## config.mk

```make
export PLATFORM = asap7
export DESIGN_NAME = ip_codma_ap_ctrl
export DESIGN_NICKNAME = d
export VERILOG_FILES = /design/src/rtl/ip_codma_fifo_pkg.sv /design/src/rtl/ip_codma_machine_states_pkg.sv /design/src/rtl/ip_codma_ap_ctrl_rr_arb2.sv /design/src/rtl/ip_codma_ap_ctrl.sv
export SDC_FILE = /design/constraint.sdc
export NUM_CORES = 1
export LEC_CHECK = 0
export BUFFER_PORTS_ARGS = -buffer_cell BUFx2_ASAP7_75t_R
export CORE_MARGIN = 3
export CORE_UTILIZATION = 31
export CORNER = WC
export CTS_CLUSTER_SIZE = 24
export DETAILED_ROUTE_END_ITERATION = 7
export PLACE_DENSITY = 0.83
export SYNTH_ARGS = -nofsm -noshare
export SYNTH_HDL_FRONTEND = slang
export SYNTH_SLANG_ARGS = --single-unit
```

## constraint.sdc

```tcl
# times in ps, capacitances in fF
create_clock -name clk_i -period 350 [get_ports clk_i]
set_clock_uncertainty 5 [all_clocks]
set_input_delay 52.5 -clock clk_i [delete_from_list [all_inputs] [get_ports clk_i]]
set_output_delay 52.5 -clock clk_i [all_outputs]
set_load 0.5 [all_outputs]
```

## src/rtl/ip_codma_fifo_pkg.sv

```systemverilog
// ----------------------------------------------------------------------------
// ip_codma_fifo_pkg
// Shared definitions for the codma address-phase (AP) FIFO.
//   NO_OF_AF_BUFFERS : depth of the AP FIFO; the controller stops granting at
//                      this occupancy.
//   AP_ADDR_W/SIZE_W : default widths of an AP entry.
//   ap_entry_t       : one AP FIFO entry (direction flags, address, size).
// ----------------------------------------------------------------------------
package ip_codma_fifo_pkg;

  localparam int NO_OF_AF_BUFFERS = 4;
  localparam int AP_ADDR_W        = 32;
  localparam int AP_SIZE_W        = 3;

  typedef struct packed {
    logic                 read;
    logic                 write;
    logic [AP_ADDR_W-1:0] addr;
    logic [AP_SIZE_W-1:0] size;
  } ap_entry_t;

endpackage

```

## src/rtl/ip_codma_machine_states_pkg.sv

```systemverilog
// ----------------------------------------------------------------------------
// ip_codma_machine_states_pkg
// State and grant encodings used by the codma AP controller.
//   ap_ctrl_state_t : data-phase sequencer states (IDLE, ACTIVE, POP).
//   grant_t         : identity of the last arbitration winner (READ, WRITE).
// ----------------------------------------------------------------------------
package ip_codma_machine_states_pkg;

  typedef enum logic [1:0] {
    IDLE   = 2'd0,
    ACTIVE = 2'd1,
    POP    = 2'd2
  } ap_ctrl_state_t;

  typedef enum logic {
    READ  = 1'b0,
    WRITE = 1'b1
  } grant_t;

endpackage

```

## src/rtl/ip_codma_ap_ctrl_rr_arb2.sv

```systemverilog
// ----------------------------------------------------------------------------
// ip_codma_rr_arb2
// Two-requester round-robin arbiter with a zero-latency grant.
//   clk_i, reset_i  : clock, synchronous active-high reset.
//   en_i            : arbitration enable (FIFO has space, not in reset).
//   req_rd_i        : read engine request.
//   req_wr_i        : write engine request.
//   gnt_rd_o        : read engine granted this cycle.
//   gnt_wr_o        : write engine granted this cycle.
// A lone requester always wins. With both requesting, the one that did not
// win last time is granted. The last winner is only updated when a grant is
// actually issued, so a disabled cycle leaves the rotation untouched.
// ----------------------------------------------------------------------------
module ip_codma_rr_arb2
  import ip_codma_machine_states_pkg::*;
(
  input  logic clk_i,
  input  logic reset_i,
  input  logic en_i,
  input  logic req_rd_i,
  input  logic req_wr_i,
  output logic gnt_rd_o,
  output logic gnt_wr_o
);

  grant_t last_grant_q;
  grant_t last_grant_d;

  always_comb begin
    gnt_rd_o = 1'b0;
    gnt_wr_o = 1'b0;
    if (en_i) begin
      // Read wins when alone, or when contested and write won last time.
      if (req_rd_i && (!req_wr_i || (last_grant_q == WRITE))) begin
        gnt_rd_o = 1'b1;
      end else if (req_wr_i) begin
        gnt_wr_o = 1'b1;
      end
    end
  end

  always_comb begin
    last_grant_d = last_grant_q;
    if (gnt_rd_o) begin
      last_grant_d = READ;
    end else if (gnt_wr_o) begin
      last_grant_d = WRITE;
    end
  end

  // Reset to WRITE so the first contested grant goes to the read engine.
  always_ff @(posedge clk_i) begin
    if (reset_i) begin
      last_grant_q <= WRITE;
    end else begin
      last_grant_q <= last_grant_d;
    end
  end

endmodule

```

## src/rtl/ip_codma_ap_ctrl.sv

```systemverilog
// ----------------------------------------------------------------------------
// ip_codma_ap_ctrl
// Controller for the codma address-phase FIFO.
//   clk_i, reset_i           : clock, synchronous active-high reset. reset_i
//                              must also reset the AP FIFO (inverted to its
//                              active-low reset) so occupancy and controller
//                              state agree.
//   rd_req_i/addr/size       : read engine address request (held until gnt).
//   rd_gnt_o                 : read request pushed this cycle.
//   wr_req_i/addr/size       : write engine address request (held until gnt).
//   wr_gnt_o                 : write request pushed this cycle.
//   ap_fifo_count_i          : current FIFO occupancy.
//   ap_read_o/write/addr/size: entry pushed into the FIFO this cycle (zero
//                              when nothing is granted).
//   dp_done_i                : data phase of the head entry finished.
//   fifo_rd_next_o           : one-cycle pop pulse to the FIFO.
//   busy_o                   : sequencer not idle or FIFO not empty.
//   err_o                    : sticky, dp_done_i seen with no active entry.
// ----------------------------------------------------------------------------
module ip_codma_ap_ctrl
  import ip_codma_machine_states_pkg::*;
#(
  parameter int NO_OF_AF_BUFFERS = ip_codma_fifo_pkg::NO_OF_AF_BUFFERS,
  parameter int ADDR_W           = 32,
  parameter int SIZE_W           = 3
) (
  input  logic              clk_i,
  input  logic              reset_i,
  input  logic              rd_req_i,
  input  logic [ADDR_W-1:0] rd_addr_i,
  input  logic [SIZE_W-1:0] rd_size_i,
  output logic              rd_gnt_o,
  input  logic              wr_req_i,
  input  logic [ADDR_W-1:0] wr_addr_i,
  input  logic [SIZE_W-1:0] wr_size_i,
  output logic              wr_gnt_o,
  input  logic [2:0]        ap_fifo_count_i,
  output logic              ap_read_o,
  output logic              ap_write_o,
  output logic [ADDR_W-1:0] ap_addr_o,
  output logic [SIZE_W-1:0] ap_size_o,
  input  logic              dp_done_i,
  output logic              fifo_rd_next_o,
  output logic              busy_o,
  output logic              err_o
);

  // Occupancy is a 3-bit count, so the depth must fit in 3 bits (<= 7).
  localparam logic [2:0] AF_DEPTH = 3'(NO_OF_AF_BUFFERS);

  ap_ctrl_state_t state_q, state_d;
  logic           err_q, err_d;
  logic           pop_q, pop_d;

  logic space;
  logic grant;

  // A pop in the same cycle is deliberately not credited as free space.
  // Reset blocks granting so nothing is pushed while the FIFO is being reset.
  assign space = !reset_i && (ap_fifo_count_i < AF_DEPTH);

  ip_codma_rr_arb2 u_arb (
    .clk_i    (clk_i),
    .reset_i  (reset_i),
    .en_i     (space),
    .req_rd_i (rd_req_i),
    .req_wr_i (wr_req_i),
    .gnt_rd_o (rd_gnt_o),
    .gnt_wr_o (wr_gnt_o)
  );

  assign grant = rd_gnt_o || wr_gnt_o;

  // Push path: the FIFO captures the winner's entry on the same edge.
  always_comb begin
    ap_read_o  = rd_gnt_o;
    ap_write_o = wr_gnt_o;
    ap_addr_o  = '0;
    ap_size_o  = '0;
    if (rd_gnt_o) begin
      ap_addr_o = rd_addr_i;
      ap_size_o = rd_size_i;
    end else if (wr_gnt_o) begin
      ap_addr_o = wr_addr_i;
      ap_size_o = wr_size_i;
    end
  end

  // Data-phase sequencer next-state logic.
  always_comb begin
    state_d = state_q;
    err_d   = err_q;
    unique case (state_q)
      IDLE: begin
        // A completion with no entry in flight is a protocol error.
        if (dp_done_i) begin
          err_d = 1'b1;
        end else if (ap_fifo_count_i != 3'd0) begin
          state_d = ACTIVE;
        end
      end
      ACTIVE: begin
        if (dp_done_i) begin
          state_d = POP;
        end
      end
      POP: begin
        if (dp_done_i) begin
          err_d = 1'b1;
        end
        // The popped entry is still counted this cycle, so more than one
        // entry, or a push landing now, means a new head is waiting.
        if ((ap_fifo_count_i > 3'd1) || grant) begin
          state_d = ACTIVE;
        end else begin
          state_d = IDLE;
        end
      end
      default: begin
        state_d = IDLE;
      end
    endcase
    pop_d = (state_d == POP);
  end

  always_ff @(posedge clk_i) begin
    if (reset_i) begin
      state_q <= IDLE;
      err_q   <= 1'b0;
      pop_q   <= 1'b0;
    end else begin
      state_q <= state_d;
      err_q   <= err_d;
      pop_q   <= pop_d;
    end
  end

  // A reset arriving while in POP must not also pop the FIFO it is clearing.
  assign fifo_rd_next_o = pop_q && !reset_i;
  assign busy_o         = !reset_i && ((state_q != IDLE) || (ap_fifo_count_i != 3'd0));
  assign err_o          = err_q;

endmodule

```

## asap7_excerpts/config.mk

```make
# From asap7/config.mk (excerpt)
# The design's config.mk overrides what is set with ?=.
export DONT_USE_CELLS          = *x1p*_ASAP7* *xp*_ASAP7*
export DONT_USE_CELLS          += SDF* ICG*
export IO_PLACER_H             ?= M4
export IO_PLACER_V             ?= M5
export PLACE_DENSITY ?= 0.60
export MIN_ROUTING_LAYER       ?= M2
export MIN_CLK_ROUTING_LAYER   ?= M4
export MAX_ROUTING_LAYER       ?= M7
```

## asap7_excerpts/tech.lef

```lef
# From asap7/lef/asap7_tech_1x_201209.lef (excerpt)
LAYER M1
  TYPE ROUTING ;
  DIRECTION VERTICAL ;
  PITCH 0.036 ;
  WIDTH 0.018 ;
END M1
LAYER M2
  TYPE ROUTING ;
  DIRECTION HORIZONTAL ;
  WIDTH 0.018 ;
  PITCH 0.045 0.036 ;
END M2
LAYER M3
  TYPE ROUTING ;
  DIRECTION VERTICAL ;
  PITCH 0.036 ;
  WIDTH 0.018 ;
END M3
LAYER M4
  TYPE ROUTING ;
  DIRECTION HORIZONTAL ;
  PITCH 0.048 ;
  WIDTH 0.024 ;
END M4
LAYER M5
  TYPE ROUTING ;
  DIRECTION VERTICAL ;
  PITCH 0.048 ;
  WIDTH 0.024 ;
END M5
LAYER M6
  TYPE ROUTING ;
  DIRECTION HORIZONTAL ;
  PITCH 0.064 ;
  WIDTH 0.032 ;
END M6
LAYER M7
  TYPE ROUTING ;
  DIRECTION VERTICAL ;
  PITCH 0.064 ;
  WIDTH 0.032 ;
  TYPE ROUTING ;
  DIRECTION VERTICAL ;
END M7
# From asap7/lef/asap7sc7p5t_28_R_1x_220121a.lef (excerpt)
SITE asap7sc7p5t
  CLASS CORE ;
  SIZE 0.054 BY 0.270 ;
END asap7sc7p5t
```

## asap7_excerpts/setRC.tcl

```tcl
# From asap7/setRC.tcl (excerpt)
# kohm/um and fF/um, for estimates until the routed wires are extracted.
set_layer_rc -layer M2 -resistance 4.62311E-02 -capacitance 1.84542E-01
set_layer_rc -layer M3 -resistance 3.63251E-02 -capacitance 1.53955E-01
set_layer_rc -layer M4 -resistance 2.03083E-02 -capacitance 1.89434E-01
set_layer_rc -layer M5 -resistance 1.93005E-02 -capacitance 1.71593E-01
set_layer_rc -layer M6 -resistance 1.18619E-02 -capacitance 1.76146E-01
set_layer_rc -layer M7 -resistance 1.25311E-02 -capacitance 1.47030E-01
set_wire_rc -signal -resistance 3.23151E-02 -capacitance 1.73323E-01
set_wire_rc -clock -resistance 5.13971E-02 -capacitance 1.44549E-01
```

## asap7_excerpts/cells.lib

```liberty
/* Parts of the Liberty data used for synthesis and timing (excerpt, values as in the source).
   Cells: for some kinds of gate, the type with the most total area after synthesis of run 1. Some
   cells of the worst setup path after synthesis of run 1 are included. Some of that path's arcs
   have their delay table, in full. Further tables are examples, with their first few index points
   only. All files have the units and conditions of the first. Everything else is left out. */
/* asap7/lib/NLDM/asap7sc7p5t_AO_RVT_SS_nldm_211120.lib.gz */
library (asap7sc7p5t_AO_RVT_SS_nldm_211120) {
  delay_model : table_lookup;
  capacitive_load_unit (1,ff);
  leakage_power_unit : "1pW";
  time_unit : "1ps";
  voltage_unit : "1V";
  nom_temperature : 100;
  nom_voltage : 0.63;
  operating_conditions (PVT_0P63V_100C) {
    process : 1;
    temperature : 100;
    voltage : 0.63;
  }
  power_lut_template (power_template_7x7_x1) {
    variable_1 : input_transition_time;
    variable_2 : total_output_net_capacitance;
  }
  cell (AO22x2_ASAP7_75t_R) {
    area : 0.1458;
    leakage_power () {
      value : 2634.74;
    }
    pin (Y) {
      direction : output;
      function : "(A1 * A2) + (B1 * B2)";
      internal_power () {
        related_pin : "B2";
        when : "(!A1 * !A2 * B1)";
        rise_power (power_template_7x7_x1) {
          index_1 ("5, 10");
          index_2 ("1.44, 2.88");
          values ( \
            "0.133477, 0.139363", \
            "0.131545, 0.136921" \
          );
        }
      }
    }
    pin (A1) {
      direction : input;
      capacitance : 0.470834;
    }
    pin (A2) {
      direction : input;
      capacitance : 0.516788;
    }
    pin (B1) {
      direction : input;
      capacitance : 0.504317;
    }
    pin (B2) {
      direction : input;
      capacitance : 0.543511;
    }
  }
}
/* asap7/lib/NLDM/asap7sc7p5t_INVBUF_RVT_SS_nldm_220122.lib.gz */
library (asap7sc7p5t_INVBUF_RVT_SS_nldm_211120) {
  lu_table_template (delay_template_7x7_x1) {
    variable_1 : input_net_transition;
    variable_2 : total_output_net_capacitance;
  }
  cell (BUFx6f_ASAP7_75t_R) {
    area : 0.1458;
    leakage_power () {
      value : 5657.71;
    }
    pin (Y) {
      direction : output;
      function : "A";
      timing () {
        related_pin : "A";
        timing_sense : positive_unate;
        timing_type : combinational;
        cell_fall (delay_template_7x7_x1) {
          index_1 ("5, 10, 20, 40, 80, 160, 320");
          index_2 ("2.88, 5.76, 11.52, 23.04, 46.08, 92.16, 184.32");
          values ( \
            "23.4347, 26.8166, 32.4494, 42.4492, 61.4884, 99.0754, 174.014", \
            "25.3251, 28.6431, 34.2268, 44.2316, 63.2571, 100.827, 175.808", \
            "28.8082, 32.1925, 37.8381, 47.8333, 66.8814, 104.484, 179.415", \
            "35.6888, 39.0962, 44.7122, 54.6717, 73.7153, 111.175, 186.126", \
            "45.8207, 49.4843, 55.4354, 65.6246, 84.6795, 122.125, 197.015", \
            "59.1864, 63.2342, 69.599, 80.1976, 99.4632, 136.81, 211.456", \
            "76.2117, 80.7925, 87.8708, 99.0524, 118.571, 156.154, 230.7" \
          );
        }
      }
    }
    pin (A) {
      direction : input;
      capacitance : 1.11924;
    }
  }
  cell (INVx1_ASAP7_75t_R) {
    area : 0.04374;
    leakage_power () {
      value : 707.158;
    }
    pin (Y) {
      direction : output;
      function : "!A";
    }
    pin (A) {
      direction : input;
      capacitance : 0.578766;
    }
  }
}
/* asap7/lib/NLDM/asap7sc7p5t_OA_RVT_SS_nldm_211120.lib.gz */
library (asap7sc7p5t_OA_RVT_SS_nldm_211120) {
  lu_table_template (delay_template_7x7_x1) {
    variable_1 : input_net_transition;
    variable_2 : total_output_net_capacitance;
  }
  cell (OA211x2_ASAP7_75t_R) {
    area : 0.11664;
    pin (Y) {
      direction : output;
      function : "(A1 * B * C) + (A2 * B * C)";
      timing () {
        related_pin : "A1";
        timing_sense : positive_unate;
        timing_type : combinational;
        cell_fall (delay_template_7x7_x1) {
          index_1 ("5, 10, 20, 40, 80, 160, 320");
          index_2 ("1.44, 2.88, 5.76, 11.52, 23.04, 46.08, 92.16");
          values ( \
            "48.7493, 54.8439, 64.547, 80.7502, 109.99, 166.318, 278.167", \
            "49.9649, 56.0692, 65.7736, 81.9416, 111.195, 167.538, 279.357", \
            "52.2261, 58.3237, 67.9616, 84.1614, 113.373, 169.702, 281.57", \
            "56.8861, 62.9885, 72.6912, 88.8438, 118.083, 174.419, 286.267", \
            "65.9658, 72.1268, 81.8807, 97.9023, 127.023, 183.384, 295.138", \
            "79.7234, 86.2773, 96.5354, 113.163, 142.785, 199.203, 310.913", \
            "99.7409, 106.917, 117.877, 135.451, 165.633, 221.99, 334.234" \
          );
        }
      }
    }
    pin (A1) {
      direction : input;
      capacitance : 0.452518;
    }
    pin (A2) {
      direction : input;
      capacitance : 0.481403;
    }
    pin (B) {
      direction : input;
      capacitance : 0.364942;
    }
    pin (C) {
      direction : input;
      capacitance : 0.375156;
    }
  }
}
/* asap7/lib/NLDM/asap7sc7p5t_SEQ_RVT_SS_nldm_220123.lib */
library (asap7sc7p5t_SEQ_RVT_SS_nldm_220123) {
  lu_table_template (delay_template_7x7) {
    variable_1 : input_net_transition;
    variable_2 : total_output_net_capacitance;
  }
  power_lut_template (passive_power_template_7x1) {
    variable_1 : input_transition_time;
  }
  cell (DFFHQNx1_ASAP7_75t_R) {
    area : 0.2916;
    leakage_power () {
      value : 3148.24;
    }
    pin (QN) {
      direction : output;
      function : "IQN";
      timing () {
        related_pin : "CLK";
        timing_sense : non_unate;
        timing_type : rising_edge;
        cell_rise (delay_template_7x7) {
          index_1 ("5, 10, 20, 40, 80, 160, 320");
          index_2 ("0.72, 1.44, 2.88, 5.76, 11.52, 23.04, 46.08");
          values ( \
            "68.8935, 76.5347, 89.0468, 110.158, 148.157, 222.098, 369.315", \
            "70.7005, 78.3365, 90.8545, 111.962, 149.964, 223.905, 371.122", \
            "74.3807, 82.0118, 94.5251, 115.641, 153.635, 227.579, 374.803", \
            "81.1795, 88.81, 101.323, 122.435, 160.434, 234.392, 381.591", \
            "91.51, 99.1698, 111.686, 132.8, 170.79, 244.732, 391.961", \
            "106.218, 113.873, 126.389, 147.51, 185.513, 259.439, 406.666", \
            "126.752, 134.408, 146.944, 168.06, 206.058, 280.033, 427.459" \
          );
        }
      }
    }
    pin (CLK) {
      direction : input;
      capacitance : 0.446638;
      internal_power () {
        when : "(!D * !QN)";
        fall_power (passive_power_template_7x1) {
          index_1 ("5, 10");
          values ( \
            "0.451302, 0.449199" \
          );
        }
      }
    }
    pin (D) {
      direction : input;
      capacitance : 0.524726;
    }
    ff (IQN,IQNN) {
      clocked_on : "CLK";
      next_state : "!D";
    }
  }
}
/* asap7/lib/NLDM/asap7sc7p5t_SIMPLE_RVT_SS_nldm_211120.lib.gz */
library (asap7sc7p5t_SIMPLE_RVT_SS_nldm_211120) {
  cell (OR2x2_ASAP7_75t_R) {
    area : 0.08748;
    leakage_power () {
      value : 1874.86;
    }
    pin (Y) {
      direction : output;
      function : "(A) + (B)";
    }
    pin (A) {
      direction : input;
      capacitance : 0.473034;
    }
    pin (B) {
      direction : input;
      capacitance : 0.486821;
    }
  }
}
```

-- Yosys cells after proc, flatten, opt, wreduce, memory -nomap -nowiden
Index checks and enable logic that the tools add are counted.
- logic and storage cells: 41
- input bits: 78
- register bits: 5
- reduce and logical (&&, ||, !) cells: 16
- eq/ne operators: 3
- mux-type cells: 16
- $lt $le $gt $ge: 2
- operators with widths (operator ; number):
    32-bit two-way mux ; 2
    1-bit two-way mux ; 8
    2-bit two-way mux ; 3
    3-bit two-way mux ; 2
    2-bit one-hot mux with 3 select lines ; 1
    2-bit equality test, second input constant ; 2
    1-bit logical AND ; 4
    1-bit logical OR ; 4
    2-bit nonzero test ; 2
    3-bit by 1-bit greater-than comparator with 1-bit output, second input constant ; 1
    3-bit less-than comparator, second input constant ; 1
    3-bit nonzero test ; 1
    2-bit by 1-bit equality test with 1-bit output, second input constant ; 1
    1-bit zero test ; 2
    2-bit zero test ; 1
    2-bit AND reduction ; 1
    2-bit OR reduction ; 1

-- Depth between registers and ports, before layout
Gate-level depths: netlist of run 1.
- word-level depth: 10
- gate-level depth with buffers: 5
- depth with buffers taken out: 3

-- Cells and area by module
Synthesis of run 1 repeated with hierarchy kept, for this count alone.
- cells, all modules: 74
- area total of the unflattened synthesis: 9.390 sq um
- by module, submodules not included (module ; cells an instance ; area each (sq um) ; sequential area each (sq um) ; instances):
    ip_codma_ap_ctrl ; 65 ; 8.311 ; 0.875 ; 1
    ip_codma_rr_arb2 ; 9 ; 1.079 ; 0.292 ; 1

-- Worst setup path after synthesis of run 1
OpenSTA, ideal clock, no wires.
- kind: register to output
- start: reg u_arb.last_grant_q
- end: out ap_addr_o[10]
- buffers on the path: 2
- arrival: 258.4 ps
- cell stages (with the launch flop): 6
- required time: 292.5 ps
- slack: 34.1 ps
- cells stage by stage: DFFHQNx1 -> INVx1 -> OA211x2 -> BUFx6f -> BUFx6f -> AO22x2
- longest elaborated chain between the ends: 6
- elaborated cells on any way between the ends: 8
- those cells by class: 6 x mux; 2 x reduce/logical
- RTL lines (what ; line ; source):
    from (decl) ; ip_codma_ap_ctrl_rr_arb2.sv:26 ; grant_t last_grant_q;
    from (signal assigned) ; ip_codma_ap_ctrl_rr_arb2.sv:56 ; last_grant_q <= last_grant_d;
    1-bit logical OR (*) ; ip_codma_ap_ctrl_rr_arb2.sv:34 ; if (req_rd_i && (!req_wr_i || (last_grant_q == WRITE))) begin
    1-bit logical AND (*) ; ip_codma_ap_ctrl_rr_arb2.sv:34 ;
    1-bit two-way mux ; ip_codma_ap_ctrl_rr_arb2.sv:34 ;
    1-bit two-way mux ; ip_codma_ap_ctrl_rr_arb2.sv:32 ; if (en_i) begin
    32-bit two-way mux ; ip_codma_ap_ctrl.sv:83 ; end else if (wr_gnt_o) begin
    32-bit two-way mux (*) ; ip_codma_ap_ctrl.sv:80 ; if (rd_gnt_o) begin
    to (decl) ; ip_codma_ap_ctrl.sv:40 ; output logic [ADDR_W-1:0] ap_addr_o,
Every way passes the cells marked *; elsewhere a longest branch is shown, timed or not.

-- Worst setup path after layout of run 1
- start: reg u_arb.last_grant_q
- end: out ap_addr_o[25]
The elaborated chain is that of the path after synthesis.

-- Use of the excerpt's cells after synthesis of run 1
- cells by type (library cell ; number ; area (sq um)):
    AO22x2 ; 29 ; 4.228
    DFFHQNx1 ; 4 ; 1.166
    BUFx6f ; 5 ; 0.729
    INVx1 ; 7 ; 0.306
    OR2x2 ; 3 ; 0.262
    OA211x2 ; 2 ; 0.233
    other types (12) ; 22 ; 2.624
    all cells ; 72 ; 9.550

-- Slew, load and delay along the worst setup path after synthesis of run 1
OpenSTA, ideal clock, no wires.
- kind: register to output
- launch clock arrival: 0.0 ps
- arc by arc (library cell ; arc ; transitions ; input slew (ps) ; load (fF) ; cell delay (ps) ; output arrival (ps)):
    DFFHQNx1 ; CLK->QN ; rise->rise ; 0.0 ; 2.74 ; 86.1 ; 86.1
    INVx1 ; A->Y ; rise->fall ; 57.0 ; 0.45 ; 18.2 ; 104.2
    OA211x2 ; A1->Y ; fall->fall ; 18.7 ; 1.12 ; 50.6 ; 154.8
    BUFx6f ; A->Y ; fall->fall ; 22.9 ; 6.69 ; 34.1 ; 188.9
    BUFx6f ; A->Y ; fall->fall ; 18.6 ; 5.17 ; 31.0 ; 219.9
    AO22x2 ; A2->Y ; fall->fall ; 16.1 ; 0.50 ; 38.5 ; 258.4
- arrival: 258.4 ps
- required time: 292.5 ps
- slack: 34.1 ps

==> impl_metrics.csv, run 1 <==
group,metric,value,unit
run_status,status,"complete, but fails checks",
run_status,violations,"setup timing",
die,start_util,33.8,%
place,dpl_worst_slack,15.7,ps
setup_path,rr_startpoint,"state_q[0]",
place,placed_area,18.8,um2
grt,grt_util_m4,6.44,%
setup_path,cp_slowest_cell,"DFFHQNx1",
drt,antenna_left,0,
setup_path,crit_arrival,323,ps
clock_network,clk_latency,50,ps
sta,relSlewSlack,83.4,%
sta,fin_crit_sh,109,%
synth,yosysMostFrequentCell,"AO22x2",
die,core,28.3,um2
synth,netlist.area_leader.share,44.3,%
finish,drive_above_1_share,88.0,%
hold_path,holdPathStages,2,
drt,first_pass_iters,4,
clock_network,clkSinkCount,4,
setup_path,r2r-end,"state_q[0]",
grt,grtUsagem3,8.31,%
finish,fin_nets,271,
synth,synth-xor-area-share,0,%
drt,drc,0,
sta,min_period,380,ps
synth,ys_ff_latch,4,
setup_path,crit_fanout,21,
power_and_ir_drop,ir_drop,1.55,mV
sta,drv_slew,0,
clock_network,htreeDepth,1,
die,die_y,11.6,um
power_and_ir_drop,p_total,0.0540,mW
power_and_ir_drop,p_leak,313,nW
hold_path,worstHoldStart,"dp_done_i",
synth,synth_area_leaders,"AO22x2, DFFHQNx1, AO22x1",
setup_path,reg2reg_setup_slack,121,ps
sta,fin_ws,-30.1,ps
synth,synth-simple-area-share,7.48,%
synth,synth_nets,150,
clock_network,cts-root-buf,"BUFx2",
clock_network,hold_buffers,0,
die,die_w,11.6,um
synth,ys.flop_type,"DFFHQNx1",
clock_network,cts_tree,"done",
clock_network,path_clk_slew,15,ps
hold_path,hold_class,"in2reg",
setup_path,crit_chain,"INVx1, OA211x2, BUFx6f, AO22x2, BUFx3",
grt,grt_pass1_wl,933,um
grt,grt_usage,5.89,%
synth,synth-compound-area-share,62.7,%
synth,synth_fa_ha_area_share,0,%
drt,vias_per_cell,6.17,
setup_path,reg2regPathDepth,3,
clock_network,cts_made_buffers,3,
clock_network,ctsResizeCount,33,
synth,seq_area_frac_synth,12.2,%
hold_path,min_to,"state_q[1]",
setup_path,critPathMaxStageDelay,83,ps
finish,final_cell_area,19.5,um2
synth,synth.top_cells.by_count,"AO22x2, INVx1, AO22x1",
setup_path,worstSetupPathType,"reg2out",
clock_network,postCtsSetupBuffers,0,
place,portBuffers,119,
drt,wl_per_cell,3.00,um
sta,worst_pin_slew,53.2,ps
sta,hold_viol,0,
synth,avgSynthCellArea,0.133,um2
finish,n_antenna_cell,0,
synth,ys_warn_count,1,
sta,rsz0062_at_grt,"yes",
synth,synth_comb_area_leader,"compound AO/OA/AOI/OAI gates",
synth,ys_types,18,
grt,grt_use_m2,7.58,%
die,rows,19,
grt,grt_pass1_vias,1453,
die,die_area,133,um2
finish,final_core_util,69.0,%
drt,num_vias,1412,
finish,areaGrowthSynthToFinish,104,%
power_and_ir_drop,p_per_area,2770,nW/um2
grt,grt_overflow,0,
synth,synthesis.area,9.55,um2
clock_network,cts.path.max_buffers,2,
drt,wl,688,um
synth,synthCells,72,
sta,max_freq,2630,MHz
die,io_pins,120,
setup_path,critical_path.startpoint_type,"register",
grt,grt_max_degree,22,
place,gp_congestion,0.498,
grt,grt_busiest_layer,"M3",
drt,drt-initial-drc-count,56,
setup_path,critPathRequiredTime,293,ps
synth,async_flop_share,0,%
job,maxCapViolCount,0,
sta,setup_viol,35,
setup_path,end_kind,"primary output",
synth,synth_top_area_cell,"AO22x2",
place,post-dp-hpwl,640,um
power breakdown:
part	total [mW]	switching, mW	internal (mW)
clock	0.0109	0.00416	0.00670
sequential	0.0119	0.000394	0.0115
combinational	0.0312	0.0101	0.0209
total	0.0540	0.0146	0.0391
cells in the final DEF, fill, tap and decap left out, drive strengths merged:
cell and count:
AND2 1, AND4 1, AO21 3, AO22 35, AO33 1, BUF 129, DFFHQN 4, INV 7
NOR2 2, OA211 2, OA31 1, OAI21 1, OR2 3, OR3 1
state kept, by name, summed over array words and instances (netlist names):
signal and flops:
err_o 1, state_q 2, u_arb.last_grant_q 1
per-stage QoR:
stage | TNS, ps | cells | hold slack, ps
2_1_floorplan | 0 | 72 | 52.8
3_3_place_gp | 0 | 226 | 83.8
3_5_place_dp | 0 | 226 | 86.6
4_1_cts | -935 | 229 | 31.6
5_1_grt | -1259 | 229 | 31.3
6_report | -931 | 229 | 32.1
per-layer routing:
layer	wire length [um]	up-vias
M3	221	154
M1	-	524
M7	0	-
M6	0	0
M2	158	656
M4	139	78
M5	169	0
area by class of cell:
cell class              count  area (um2)
clock buffers               3       0.219
fillers                   149        8.76
inverters                   7       0.306
multi-input cells          51        6.74
flip-flops and latches      4        1.17
well taps                  38        1.11
repair buffers            126        9.96
cells by family (layout without fill, tap and decap cells):
logic type,count (synthesis),in the layout
AOI/OAI and AO/OA,43,43
buffers and inverters,17,136
DFF,4,4
and+or+nand+nor,8,8
worst max-delay path: cells and delay by family, from the launching register on:
family                 cells  cell delay, ps
flip-flops                 1              83
AO/OA/AOI/OAI              2             100
buffers and inverters      3              86
worst max-delay path by stage:
stage	startpoint	to	slack [ps]	cells after the start
floorplan	u_arb.last_grant_q	ap_addr_o[10]	34	5
global placement	ap_fifo_count_i[2]	ap_addr_o[0]	21	6
detailed placement	ap_fifo_count_i[2]	ap_addr_o[0]	16	6
CTS	u_arb.last_grant_q	ap_addr_o[0]	-30	5
global route	u_arb.last_grant_q	ap_addr_o[25]	-40	5
finish	u_arb.last_grant_q	ap_addr_o[25]	-30	5
No activity file was read; power rests on OpenSTA's default activity.
==> run 2: changes to the inputs <==
- TNS_END_PERCENT: default -> 20
==> impl_metrics.csv, run 2 (synthesized netlist as in run 1, its figures left out) <==
group,metric,value,unit
run_status,status,"complete, but fails checks",
run_status,violations,"setup timing",
clock_network,cts-root-buf,"BUFx2",
power_and_ir_drop,p_clk_share,20.2,%
finish,final_common_cell,"BUFx2",
sta,drv_slew,0,
grt,grt_max_degree,22,
drt,num_vias,1389,
hold_path,hold_class,"in2reg",
grt,grt_overflow,0,
drt,wl_m2,149,um
die,die_w,11.6,um
power_and_ir_drop,ir_drop,1.55,mV
drt,wl_m3,218,um
power_and_ir_drop,p_leak,310,nW
power_and_ir_drop,swShare,27.1,%
clock_network,cts.path.max_buffers,2,
finish,n_antenna_cell,0,
setup_path,end_kind,"primary output",
place,dpl_worst_slack,15.7,ps
sta,fin_ws,-29.7,ps
die,rows,19,
place,gp_congestion,0.498,
power_and_ir_drop,comb_power_share,57.6,%
place,portBuffers,119,
clock_network,hold_buffers,0,
grt,grt_pass1_wl,928,um
clock_network,path_clk_slew,15,ps
clock_network,cts_made_buffers,3,
place,placed_area,18.8,um2
setup_path,crit_fanout,21,
setup_path,critPathRequiredTime,293,ps
drt,m4_length,148,um
clock_network,htreeDepth,1,
place,dp_cells,226,
job,maxCapViolCount,0,
drt,wl_per_cell,2.99,um
power_and_ir_drop,power_switching,0.0146,mW
setup_path,critical_path.startpoint_type,"register",
finish,final_cell_mix,"BUFx2, BUFx3, AO22x2",
die,io_pins,120,
die,die_y,11.6,um
finish,fin_nets,271,
setup_path,cp_slowest_cell,"DFFHQNx1",
power_and_ir_drop,p_per_area,2770,nW/um2
sta,max_freq,2630,MHz
clock_network,postCtsSetupBuffers,0,
grt,grt_pass1_vias,1447,
finish,final_core_util,68.8,%
place,post-dp-hpwl,640,um
finish,regMostFlops,"state_q",
sta,setup_tns,-895,ps
grt,grt_usage,5.86,%
drt,drt-initial-drc-count,32,
clock_network,clk_latency,50,ps
drt,first_pass_iters,3,
finish,areaGrowthSynthToFinish,104,%
sta,worst_pin_slew,52.0,ps
setup_path,reg2reg_setup_slack,121,ps
die,start_util,33.8,%
finish,largest_reg_flops,2,
die,core,28.3,um2
sta,fin_crit_sh,108,%
drt,wl,685,um
finish,final_cells,229,
sta,rsz0062_at_grt,"yes",
sta,timing.hold.ws,32.0,ps
setup_path,crit_chain,"INVx1, OA211x2, BUFx6f, AO22x2, BUFx2",
setup_path,critPathMaxStageDelay,83,ps
power_and_ir_drop,p_int,0.0390,mW
sta,setup_viol,35,
die,die_area,133,um2
drt,antenna_left,0,
sta,min_period,380,ps
sta,hold_viol,0,
drt,drc,0,
setup_path,crit_arrival,322,ps
finish,final_cell_area,19.4,um2
power_and_ir_drop,share_seq_of_total_power,22.1,%
clock_network,clkSinkCount,4,
drt,vias_per_cell,6.07,
clock_network,cts_tree,"done",
finish,drive_above_1_share,87.4,%
sta,relSlewSlack,83.8,%
power_and_ir_drop,p_total,0.0538,mW
setup_path,worstSetupPathType,"reg2out",
## run 2: changes by cell type in the layout (fill, tap and decap cells not counted)
cell	previous run	this run
AO22x1	4	5
AO22x2	31	30
BUFx3	33	31
BUFx2	92	94
## run 2: critical path: cells and delay by family (launching register included)
family,cells,cell delay (ps)
buf+inv,3,88
flops,1,83
compound gates,2,99
## run 2: worst paths after layout
kind                                          from      endpoint  cells after the start
worst max-delay path            u_arb.last_grant_q  ap_addr_o[4]                      5
worst min-delay path                     dp_done_i    state_q[1]                      2
worst max register to register          state_q[0]    state_q[0]                      3
worst min register to register          state_q[1]    state_q[1]                      1
## run 2: what timing repair did
| item | 4_1_cts | 5_1_grt |
|---|---|---|
| endpoints found under the setup margin | 35 | 37 |
| pin swaps | 7 | 13 |
| gates resized for setup | 19 | 13 |
## run 2: power by group through the flow
stage,sequential (mW),clock [mW],combinational [mW]
6_report,0.0119,0.0109,0.0310
5_1_grt,0.0120,0.0118,0.0327
4_1_cts,0.0119,0.0109,0.0309
3_5_place_dp,0.0121,0,0.0299
3_3_place_gp,0.0121,0,0.0292
2_1_floorplan,0.0122,0,0.0115
## run 2: layout make-up
type,instances,area (um2)
repair buffers,126,9.93
multi-input cells,51,6.72
clock buffers,3,0.219
well taps,38,1.11
fillers,148,8.81
inverters,7,0.306
flip-flops and latches,4,1.17
## run 2: layer usage
metal | vias to the layer above | share of wire (%) | track usage, %
M3 | 149 | 32 | 8.19
M1 | 524 | - | -
M2 | 630 | 22 | 7.20
M5 | 0 | 25 | 8.15
M4 | 86 | 22 | 6.79
M7 | - | 0 | 0
M6 | 0 | 0 | 0
==> run 3: changes to the inputs <==
- CAP_MARGIN: default -> 20
- CTS_BUF_LIST: default -> BUFx4_ASAP7_75t_R BUFx8_ASAP7_75t_R BUFx16f_ASAP7_75t_R
==> impl_metrics.csv, run 3 (synthesized netlist as in run 1, its figures left out) <==
group,metric,value,unit
run_status,status,"complete, but fails checks",
run_status,violations,"setup timing",
setup_path,worstSetupPathType,"reg2out",
finish,final_cell_mix,"BUFx2, BUFx3, AO22x2",
finish,drive_above_1_share,87.4,%
clock_network,cts_tree,"done",
finish,n_antenna_cell,0,
setup_path,critPathMaxStageDelay,84,ps
sta,worst_pin_slew,53.0,ps
drt,drt-initial-drc-count,30,
finish,areaGrowthSynthToFinish,105,%
die,die_y,11.6,um
sta,fin_crit_sh,112,%
clock_network,clkSinkCount,4,
setup_path,crit_fanout,21,
finish,regMostFlops,"state_q",
place,post-dp-hpwl,640,um
sta,min_period,393,ps
die,die_area,133,um2
drt,antenna_left,0,
sta,max_freq,2540,MHz
job,maxCapViolCount,0,
drt,num_vias,1385,
hold_path,hold_class,"in2reg",
place,placed_area,18.8,um2
finish,largest_reg_flops,2,
grt,grt_pass1_vias,1434,
clock_network,cts_made_buffers,3,
finish,final_core_util,69.1,%
die,rows,19,
power_and_ir_drop,p_per_area,3020,nW/um2
setup_path,critical_path.startpoint_type,"register",
grt,grt_max_degree,22,
grt,grt_overflow,0,
die,start_util,33.8,%
drt,drc,0,
place,gp_congestion,0.498,
die,die_w,11.6,um
sta,relSlewSlack,83.4,%
drt,wl,686,um
setup_path,crit_chain,"INVx1, OA211x2, BUFx6f, AO22x2, BUFx2",
clock_network,path_clk_slew,15,ps
place,portBuffers,119,
die,io_pins,120,
power_and_ir_drop,p_leak,312,nW
grt,grt_usage,5.87,%
sta,rsz0062_at_grt,"yes",
die,core,28.3,um2
drt,wl_per_cell,3.00,um
drt,vias_per_cell,6.05,
sta,fin_ws,-43.3,ps
setup_path,crit_arrival,336,ps
finish,multiInputGateArea,6.72,um2
place,dpl_worst_slack,15.7,ps
power_and_ir_drop,ir_drop,1.85,mV
sta,setup_viol,37,
finish,ff_latch_area,1.17,um2
clock_network,htreeDepth,1,
drt,first_pass_iters,2,
sta,drv_slew,0,
sta,hold_viol,0,
finish,final_common_cell,"BUFx2",
setup_path,critPathBufInv,3,
clock_network,cts.path.max_buffers,2,
clock_network,cts-root-buf,"BUFx4",
setup_path,critPathTopFamily,"compound AO/OA/AOI/OAI gates",
clock_network,hold_buffers,0,
finish,fill_cells,146,
grt,grt_pass1_wl,929,um
finish,fin_nets,271,
setup_path,critPathRequiredTime,293,ps
clock_network,clk_latency,63,ps
setup_path,cp_slowest_cell,"DFFHQNx1",
setup_path,end_kind,"primary output",
finish,final_cell_area,19.5,um2
## run 3: worst paths after layout
path | depth (start not counted) | endpoint | slack (ps) | from
worst max-delay path | 5 | ap_addr_o[4] | -43 | u_arb.last_grant_q
worst min-delay path | 2 | state_q[1] | 19 | dp_done_i
worst max register to register | 3 | state_q[0] | 123 | state_q[0]
worst min register to register | 1 | state_q[1] | 96 | state_q[1]
## run 3: final cells by class
class                      instances  share of cell area [%]
clock buffer                       3                    1.57
inverter                           7                    1.57
multi-input combinational         51                    34.4
sequential                         4                    5.97
tap                               38                    5.67
timing repair buffer             126                    50.8
## run 3: worst register-to-register path: stages, from the launching register on
cell and delay, ps:
DFFHQNx1 83, INVx1 29, OA31x2 48, AO33x2 44
## run 3: power breakdown
group | internal, mW | switching [mW]
Clock | 0.0119 | 0.00420
Combinational | 0.0207 | 0.0100
Sequential | 0.0115 | 0.000390
## run 3: metrics by stage
step	hold slack [ps]	setup TNS, ps	total power, mW	std cells
CTS	18.5	-1431	0.0589	229
global route	19.2	-1663	0.0616	229
global placement	83.8	0	0.0414	226
detailed placement	86.6	0	0.0420	226
floorplan	52.8	0	0.0237	72
finish	18.6	-1384	0.0591	229
## run 3: what timing repair did
| item | 4_1_cts | 5_1_grt |
|---|---|---|
| setup buffers | 0 | 0 |
| pin swaps | 7 | 13 |
| setup endpoints to repair | 37 | 39 |
| gates resized for setup | 19 | 13 |
## run 3: routing by layer
| metal | global-route usage (%) | wire (um) | share of wire, % | vias to the layer above |
|---|---|---|---|---|
| M2 | 7.20 | 151 | 22 | 625 |
| M5 | 8.24 | 170 | 25 | 0 |
| M3 | 8.19 | 218 | 32 | 150 |
| M7 | 0 | 0 | 0 | - |
| M4 | 6.79 | 146 | 21 | 86 |
| M1 | - | - | - | 524 |
| M6 | 0 | 0 | 0 | 0 |
